**src/rtl/stream_mux2.sv**
```systemverilog
// Two-input packet-aware stream multiplexer with round-robin arbitration at
// packet granularity and a single registered output stage.
module stream_mux2 #(
  parameter int DATA_W = 8
) (
  input  logic              clk,
  input  logic              rst_n,
  input  logic              s0_valid,
  input  logic [DATA_W-1:0] s0_data,
  input  logic              s0_last,
  output logic              s0_ready,
  input  logic              s1_valid,
  input  logic [DATA_W-1:0] s1_data,
  input  logic              s1_last,
  output logic              s1_ready,
  output logic              m_valid,
  output logic [DATA_W-1:0] m_data,
  output logic              m_last,
  output logic              m_src,
  input  logic              m_ready,
  output logic [7:0]        pkt_cnt
);

  typedef enum logic [1:0] {IDLE, LOCK0, LOCK1} state_t;

  state_t            state_q, state_d;
  logic              prio_q, prio_d;
  logic              m_valid_q, m_valid_d;
  logic [DATA_W-1:0] m_data_q, m_data_d;
  logic              m_last_q, m_last_d;
  logic              m_src_q, m_src_d;
  logic [7:0]        pkt_cnt_q, pkt_cnt_d;

  logic              slot_free;
  logic              gnt0, gnt1;
  logic              in_xfer;
  logic              sel_last;
  logic [DATA_W-1:0] sel_data;

  assign slot_free = !m_valid_q || m_ready;

  // Grant depends only on state, priority and the two valids, never on last or data.
  always_comb begin
    gnt0 = 1'b0;
    gnt1 = 1'b0;
    case (state_q)
      IDLE: begin
        gnt0 = s0_valid && (!s1_valid || !prio_q);
        gnt1 = s1_valid && (!s0_valid || prio_q);
      end
      LOCK0:   gnt0 = 1'b1;
      LOCK1:   gnt1 = 1'b1;
      default: ;
    endcase
  end

  assign s0_ready = rst_n && gnt0 && slot_free;
  assign s1_ready = rst_n && gnt1 && slot_free;

  assign in_xfer  = (s0_valid && s0_ready) || (s1_valid && s1_ready);
  assign sel_last = gnt1 ? s1_last : s0_last;
  assign sel_data = gnt1 ? s1_data : s0_data;

  always_comb begin
    state_d = state_q;
    prio_d  = prio_q;
    if (in_xfer) begin
      case (state_q)
        IDLE: begin
          if (sel_last) prio_d = !gnt1;
          else          state_d = gnt1 ? LOCK1 : LOCK0;
        end
        LOCK0, LOCK1: begin
          if (sel_last) begin
            state_d = IDLE;
            prio_d  = !gnt1;
          end
        end
        default: state_d = IDLE;
      endcase
    end
  end

  always_comb begin
    m_valid_d = m_valid_q;
    m_data_d  = m_data_q;
    m_last_d  = m_last_q;
    m_src_d   = m_src_q;
    pkt_cnt_d = pkt_cnt_q;
    if (in_xfer) begin
      m_valid_d = 1'b1;
      m_data_d  = sel_data;
      m_last_d  = sel_last;
      m_src_d   = gnt1;
    end else if (slot_free) begin
      m_valid_d = 1'b0;
    end
    if (m_valid_q && m_ready && m_last_q) pkt_cnt_d = pkt_cnt_q + 8'd1;
  end

  always_ff @(posedge clk or negedge rst_n) begin
    if (!rst_n) begin
      state_q   <= IDLE;
      prio_q    <= 1'b0;
      m_valid_q <= 1'b0;
      m_data_q  <= '0;
      m_last_q  <= 1'b0;
      m_src_q   <= 1'b0;
      pkt_cnt_q <= 8'd0;
    end else begin
      state_q   <= state_d;
      prio_q    <= prio_d;
      m_valid_q <= m_valid_d;
      m_data_q  <= m_data_d;
      m_last_q  <= m_last_d;
      m_src_q   <= m_src_d;
      pkt_cnt_q <= pkt_cnt_d;
    end
  end

  assign m_valid = m_valid_q;
  assign m_data  = m_data_q;
  assign m_last  = m_last_q;
  assign m_src   = m_src_q;
  assign pkt_cnt = pkt_cnt_q;

endmodule

```
**config.mk**
```make
export PLATFORM = ihp-sg13g2
export DESIGN_NAME = stream_mux2
export DESIGN_NICKNAME = d
export VERILOG_FILES = /design/src/rtl/stream_mux2.sv
export SDC_FILE = /design/constraint.sdc
export NUM_CORES = 1
export LEC_CHECK = 0
export BUFFER_PORTS_ARGS = -buffer_cell sg13g2_buf_2
export CELL_PAD_IN_SITES_DETAIL_PLACEMENT = 1
export CELL_PAD_IN_SITES_GLOBAL_PLACEMENT = 1
export CORE_UTILIZATION = 39
export CTS_CLUSTER_SIZE = 5
export DETAILED_ROUTE_END_ITERATION = 6
export GPL_ROUTABILITY_DRIVEN = 1
export PLACE_DENSITY = 0.85
export SLEW_MARGIN = 40
export SYNTH_ARGS = -nofsm -noshare
export SYNTH_HDL_FRONTEND = slang
export SYNTH_SLANG_ARGS = --single-unit
```
**constraint.sdc**
```tcl
create_clock -name clk -period 1.2 [get_ports clk]
set_input_delay 0.18 -clock clk [delete_from_list [all_inputs] [get_ports clk]]
set_output_delay 0.18 -clock clk [all_outputs]
set_load 0.02 [all_outputs]
```
==> flow_summary.json, run 1 <==
{
  "grtUsageTotal": 0.0546,
  "worst_ir_drop_vdd_v": 0.00509,
  "gp_congestion": 0.530,
  "first_pass_iters": 3,
  "max_cap_viol_count": 0,
  "fp.coreArea_um2": 4770,
  "io_buffers": 43,
  "syn_nets": 114,
  "cts_made_buffers": 5,
  "dr.first_iter.drc_count": 40,
  "netlist_area_um2": 1940,
  "final_nets": 173,
  "viasPerCell": 5.54,
  "min_period_over_period": 0.964,
  "root_buffer": "buf_4",
  "seq_power_share": 0.540,
  "drv_fanout": 0,
  "swShare": 0.269,
  "cp_common_cell": "buf_2",
  "die_width_um": 105,
  "rows": 18,
  "switchingPower_uw": 753,
  "place_hpwl_mm": 3.42,
  "drc": 0,
  "cp_max_fo": 5,
  "power_density_nw_per_um2": 1130,
  "crit_family": "simple AND/OR/NAND/NOR gates",
  "synthCells": 91,
  "yosysSeqAreaShare": 0.556,
  "grt_max_degree": 9,
  "worst_pin_slew_ns": 0.232,
  "cts_tree": "built",
  "gr-total-overflow": 0,
  "postCtsHoldBufs": 0,
  "period_needed_ns": 1.16,
  "cp.required_ns": 1.02,
  "final_common_cell": "buf_2",
  "wl_per_cell_um": 27.8,
  "clock-sinks": 22,
  "antenna_found_initial": 0,
  "cp_cell_sequence": "nand2b_2 -> o21ai_1 -> buf_2 -> nor2b_1 -> buf_2",
  "rsz0062_at_grt": "true",
  "synth_warnings": 1,
  "synth.distinct_cells": 24,
  "placedInstanceArea_um2": 2360,
  "clk_pin_slew_worst_paths_ns": 0.05,
  "clock_latency_ns": 0.19,
  "ant_nets": 0,
  "htree_levels": 2,
  "tapCellCount": 0,
  "synth_top_area_frac": 0.556,
  "max_freq_ghz": 0.865,
  "dieHeight_um": 105,
  "synth_area_per_cell_um2": 21.3,
  "mostFrequentLayoutCells": "buf_2, dfrbpq_1, mux2_1",
  "stdcell_area_um2": 2470,
  "routed_wl_mm": 4.17,
  "cpPeakStageDelay_ns": 0.20,
  "finalSetupViolCount": 0,
  "first_global_vias": 871,
  "skew_ns": 0.00493,
  "dieArea_um2": 11100,
  "cpMaxStageDelayCell": "dfrbpq_2",
  "p_int_uw": 2050,
  "worstSetupPathType": "reg2out",
  "p_clk_frac": 0.114,
  "status": "completed",
  "critPathBufInv": 2,
  "cp-end-kind": "output port",
  "synth.largest_area_cell": "dfrbpq_1",
  "hold_path.class": "in2reg",
  "ys_ff_latch": 22,
  "hold_violations": 0,
  "slew_headroom": 0.907,
  "clockBufferDepth": 2,
  "power.leakage_uw": 0.144,
  "grt_first_pass_wirelength_mm": 6.30,
  "critPathArrivalTime_ns": 0.98,
  "start_kind": "flip-flop",
  "start_util": 0.406,
  "drive_above_1_share": 0.393,
  "diodes": 0,
  "combPwrFrac": 0.346,
  "slew_viol_final": 0,
  "vias": 831,
  "num_io_pins": 44,
  "synth.area.top_cells": "dfrbpq_1, mux2_1, xnor2_1",
  "whs_ns": 0.160,
  "area_growth_pct": 27.7
}
[area by class of cell]
cell class	instances	area, um2
clock inverters	2	10.9
multi-input cells	60	771
repair buffers	55	508
clock buffers	5	72.6
inverters	6	32.7
flip-flops and latches	22	1080
fillers	326	2290
[stage by stage]
stage,setup TNS (ns),cells,util,setup WS (ns),power [uW]
final,0,150,0.519,0.0433,2800
after global placement,0,140,0.494,0.129,2420
after CTS,0,148,0.514,0.0255,2800
after floorplan,0,91,-,0.234,2120
after detailed placement,0,140,0.494,0.0663,2460
after global routing,-0.00660,150,0.519,-0.00660,2950
[power groups by stage]
| stage | Sequential, uW | Clock, uW | Combinational, uW |
|---|---|---|---|
| finish | 1510 | 320 | 969 |
| global route | 1550 | 359 | 1050 |
| CTS | 1520 | 335 | 951 |
| detailed placement | 1530 | 0 | 936 |
| global placement | 1520 | 0 | 907 |
| floorplan | 1630 | 0 | 491 |
[Yosys cell counts]
cell / number
nor2b_1: 1
inv_1: 6
nor2b_2: 1
or2_1: 1
buf_2: 1
nand2b_2: 1
nand2_1: 5
dfrbpq_1: 22
mux2_2: 1
a21o_1: 2
nand4_1: 2
a221oi_1: 1
mux2_1: 17
a22oi_1: 2
buf_8: 2
nand3_1: 3
o21ai_1: 2
nor2_1: 2
or2_2: 1
nor3_1: 1
a21oi_1: 4
xnor2_1: 6
xor2_1: 2
nand2b_1: 5
[routing by layer]
metal | share of wire | global-route usage | vias to the layer above | wire, um
Metal1 | - | - | 446 | -
Metal2 | 0.63 | 0.157 | 383 | 2620
Metal3 | 0.37 | 0.0722 | 2 | 1540
Metal5 | 0 | 0 | - | 0
Metal4 | 0.0041 | 0 | 0 | 17
[registers in the layout, indices dropped and copies added, names as in the netlist]
name     flops
prio_q       1
m_data       8
pkt_cnt      8
m_src        1
state_q      2
m_last       1
m_valid      1
[cells by family (layout without fill, tap and decap cells)]
logic type      count (synthesis)  in the layout  synth area share
xor+xnor                        8              8            0.0599
compound gates                 11             11            0.0599
flops                          22             22             0.556
simple gates                   23             23             0.109
buf+inv                         9             68            0.0459
mux                            18             18             0.169
[path summary, 6_finish.rpt]
kind	start	endpoint	slack (ns)	cells past startpoint
worst min register to register	pkt_cnt[4]$_DFFE_PN0P_	pkt_cnt[4]$_DFFE_PN0P_	0.29	1
max in group asynchronous	rst_n	m_data[3]$_DFFE_PN0P_	0.47	3
worst max-delay path	state_q[0]$_DFFE_PN0P_	s1_ready	0.04	5
worst min-delay path	s0_valid	m_src$_DFFE_PN0P_	0.16	2
min in group asynchronous	rst_n	m_src$_DFFE_PN0P_	0.43	2
worst max register to register	state_q[0]$_DFFE_PN0P_	m_data[0]$_DFFE_PN0P_	0.10	6
[repair_timing]
item                                    in CTS  in global routing
setup buffers                                1                  2
pin swaps                                    0                  2
endpoints found under the setup margin       1                 12
gates resized for setup                      1                  3
Power figures use the tool's default switching activity.
==> run 2: changes to the inputs <==
--- a/config.mk
+++ b/config.mk
@@ -13,6 +13,7 @@
 export DETAILED_ROUTE_END_ITERATION = 6
 export GPL_ROUTABILITY_DRIVEN = 1
 export PLACE_DENSITY = 0.85
+export RECOVER_POWER = 25
 export SLEW_MARGIN = 40
 export SYNTH_ARGS = -nofsm -noshare
 export SYNTH_HDL_FRONTEND = slang
==> run 2 against run 1 <==
- hold slack barely moved
- sequential cell count unchanged
- final cell count did not move
- die area unchanged
- highest routed layer unchanged
==> flow_summary.json, run 2 (synthesized netlist as in run 1, its figures left out) <==
{
  "status": "completed",
  "p_int_uw": 2020,
  "combPwrFrac": 0.338,
  "min_period_over_period": 0.964,
  "hold_path.class": "in2reg",
  "cp_max_fo": 5,
  "swShare": 0.270,
  "r2r-start": "state_q[0]$_DFFE_PN0P_",
  "drv_fanout": 0,
  "clock_latency_ns": 0.19,
  "timing.rr.end": "m_data[0]$_DFFE_PN0P_",
  "switchingPower_uw": 747,
  "dieHeight_um": 105,
  "seq_power_share": 0.546,
  "holdPathEnd": "m_src$_DFFE_PN0P_",
  "dieArea_um2": 11100,
  "cts_tree": "built",
  "routed_wl_mm": 4.14,
  "worst_ir_drop_vdd_v": 0.00589,
  "viasPerCell": 5.52,
  "max_cap_viol_count": 0,
  "clk_pin_slew_worst_paths_ns": 0.05,
  "critPathArrivalTime_ns": 0.98,
  "cpPeakStageDelay_ns": 0.20,
  "mostFrequentLayoutCells": "buf_2, dfrbpq_1, mux2_1",
  "root_buffer": "buf_4",
  "hold_violations": 0,
  "cp-end-kind": "output port",
  "ff2ff_setup_slack_ns": 0.10,
  "cpMaxStageDelayCell": "dfrbpq_2",
  "top_layer_used": "Metal4",
  "slew_viol_final": 0,
  "wl_metal3_mm": 1.55,
  "cp.required_ns": 1.02,
  "hp-start": "s0_valid",
  "cp_common_cell": "buf_2",
  "area_growth_pct": 26.9,
  "place_ws_ns": 0.0663,
  "htree_levels": 2,
  "fin_ws_ns": 0.0427,
  "final_common_cell": "buf_2",
  "first_global_vias": 871,
  "slew_headroom": 0.907,
  "final_nets": 173,
  "skew_ns": 0.00446,
  "clock-sinks": 22,
  "cp_cell_sequence": "nand2b_2 -> o21ai_1 -> buf_2 -> nor2b_1 -> buf_2",
  "worstSetupPathType": "reg2out",
  "dr.first_iter.drc_count": 42,
  "io_buffers": 43,
  "ant_nets": 0,
  "gp_congestion": 0.530,
  "cts_made_buffers": 5,
  "hold_depth": 2,
  "placedInstanceArea_um2": 2360,
  "tapCellCount": 0,
  "whs_ns": 0.160,
  "rows": 18,
  "start_util": 0.406,
  "die_width_um": 105,
  "worst_pin_slew_ns": 0.233,
  "max_freq_ghz": 0.864,
  "antenna_found_initial": 0,
  "power_density_nw_per_um2": 1130,
  "utilization": 0.516,
  "vias": 828,
  "rsz0062_at_grt": "true",
  "critPathBufInv": 2,
  "p_clk_frac": 0.116,
  "grtUsageTotal": 0.0546,
  "crit_family": "simple AND/OR/NAND/NOR gates",
  "metal2Wirelength_mm": 2.58,
  "grt_first_pass_wirelength_mm": 6.30,
  "gr-total-overflow": 0,
  "power.leakage_uw": 0.143,
  "wl_per_cell_um": 27.6,
  "first_pass_iters": 4,
  "period_needed_ns": 1.16,
  "num_io_pins": 44,
  "finalSetupViolCount": 0,
  "diodes": 0,
  "start_kind": "flip-flop",
  "place_hpwl_mm": 3.42,
  "grt_max_degree": 9,
  "reg2regPathDepth": 6,
  "drc": 0,
  "fp.coreArea_um2": 4770,
  "drive_above_1_share": 0.333,
  "wl_metal4_um": 17,
  "clockBufferDepth": 2,
  "stdcell_area_um2": 2460
}
run 2: cell count changes in the layout (fill, tap and decap cells not counted):
cell   change
buf_1      +9
buf_2      -9
run 2: worst max-delay path by stage:
stage / cells after the start / startpoint / to
final: 5 / state_q[0]$_DFFE_PN0P_ / s1_ready
after global routing: 5 / state_q[0]$_DFFE_PN0P_ / s1_ready
after CTS: 5 / state_q[0]$_DFFE_PN0P_ / s1_ready
after detailed placement: 5 / s0_valid / m_data[3]$_DFFE_PN0P_
after global placement: 5 / s0_valid / m_data[5]$_DFFE_PN0P_
after floorplan: 5 / state_q[0]$_DFFE_PN0P_ / m_last$_DFFE_PN0P_
run 2: cell type report:
class	count	area (um2)
repair buffers	55	492
clock buffers	5	72.6
multi-input cells	60	771
inverters	6	32.7
fillers	330	2310
flip-flops and latches	22	1080
clock inverters	2	10.9
run 2: worst reg2reg max path, delay by kind of cell (launching register included):
kind / cells / stage delay [ns]
multiplexers: 2 / 0.30
buffers and inverters: 2 / 0.24
flip-flops: 1 / 0.20
AND/OR/NAND/NOR: 1 / 0.13
AO/OA/AOI/OAI: 1 / 0.13
run 2: what timing repair did:
item                       in CTS  in global routing
pin swaps                       0                  2
gates resized for setup         1                  3
setup endpoints to repair       1                 12
setup buffers                   1                  2
hold buffers                    0                  0
run 2: metal layers:
metal   vias to the layer above  GRT usage
Metal1                      446          -
Metal4                        0          0
Metal2                      380      0.157
Metal5                        -          0
Metal3                        2     0.0722
run 2: power by group through the flow:
stage          combinational [uW]  sequential [uW]  clock [uW]
2_1_floorplan                 491             1630           0
3_3_place_gp                  907             1520           0
3_5_place_dp                  936             1530           0
4_1_cts                       951             1520         335
5_1_grt                      1020             1540         359
6_report                      935             1510         321
run 2: stage by stage:
step / power, uW / setup TNS [ns] / std cells
4_1_cts: 2800 / 0 / 148
2_1_floorplan: 2120 / 0 / 91
3_3_place_gp: 2420 / 0 / 140
3_5_place_dp: 2460 / 0 / 140
5_1_grt: 2920 / -0.00660 / 150
6_report: 2770 / 0 / 150
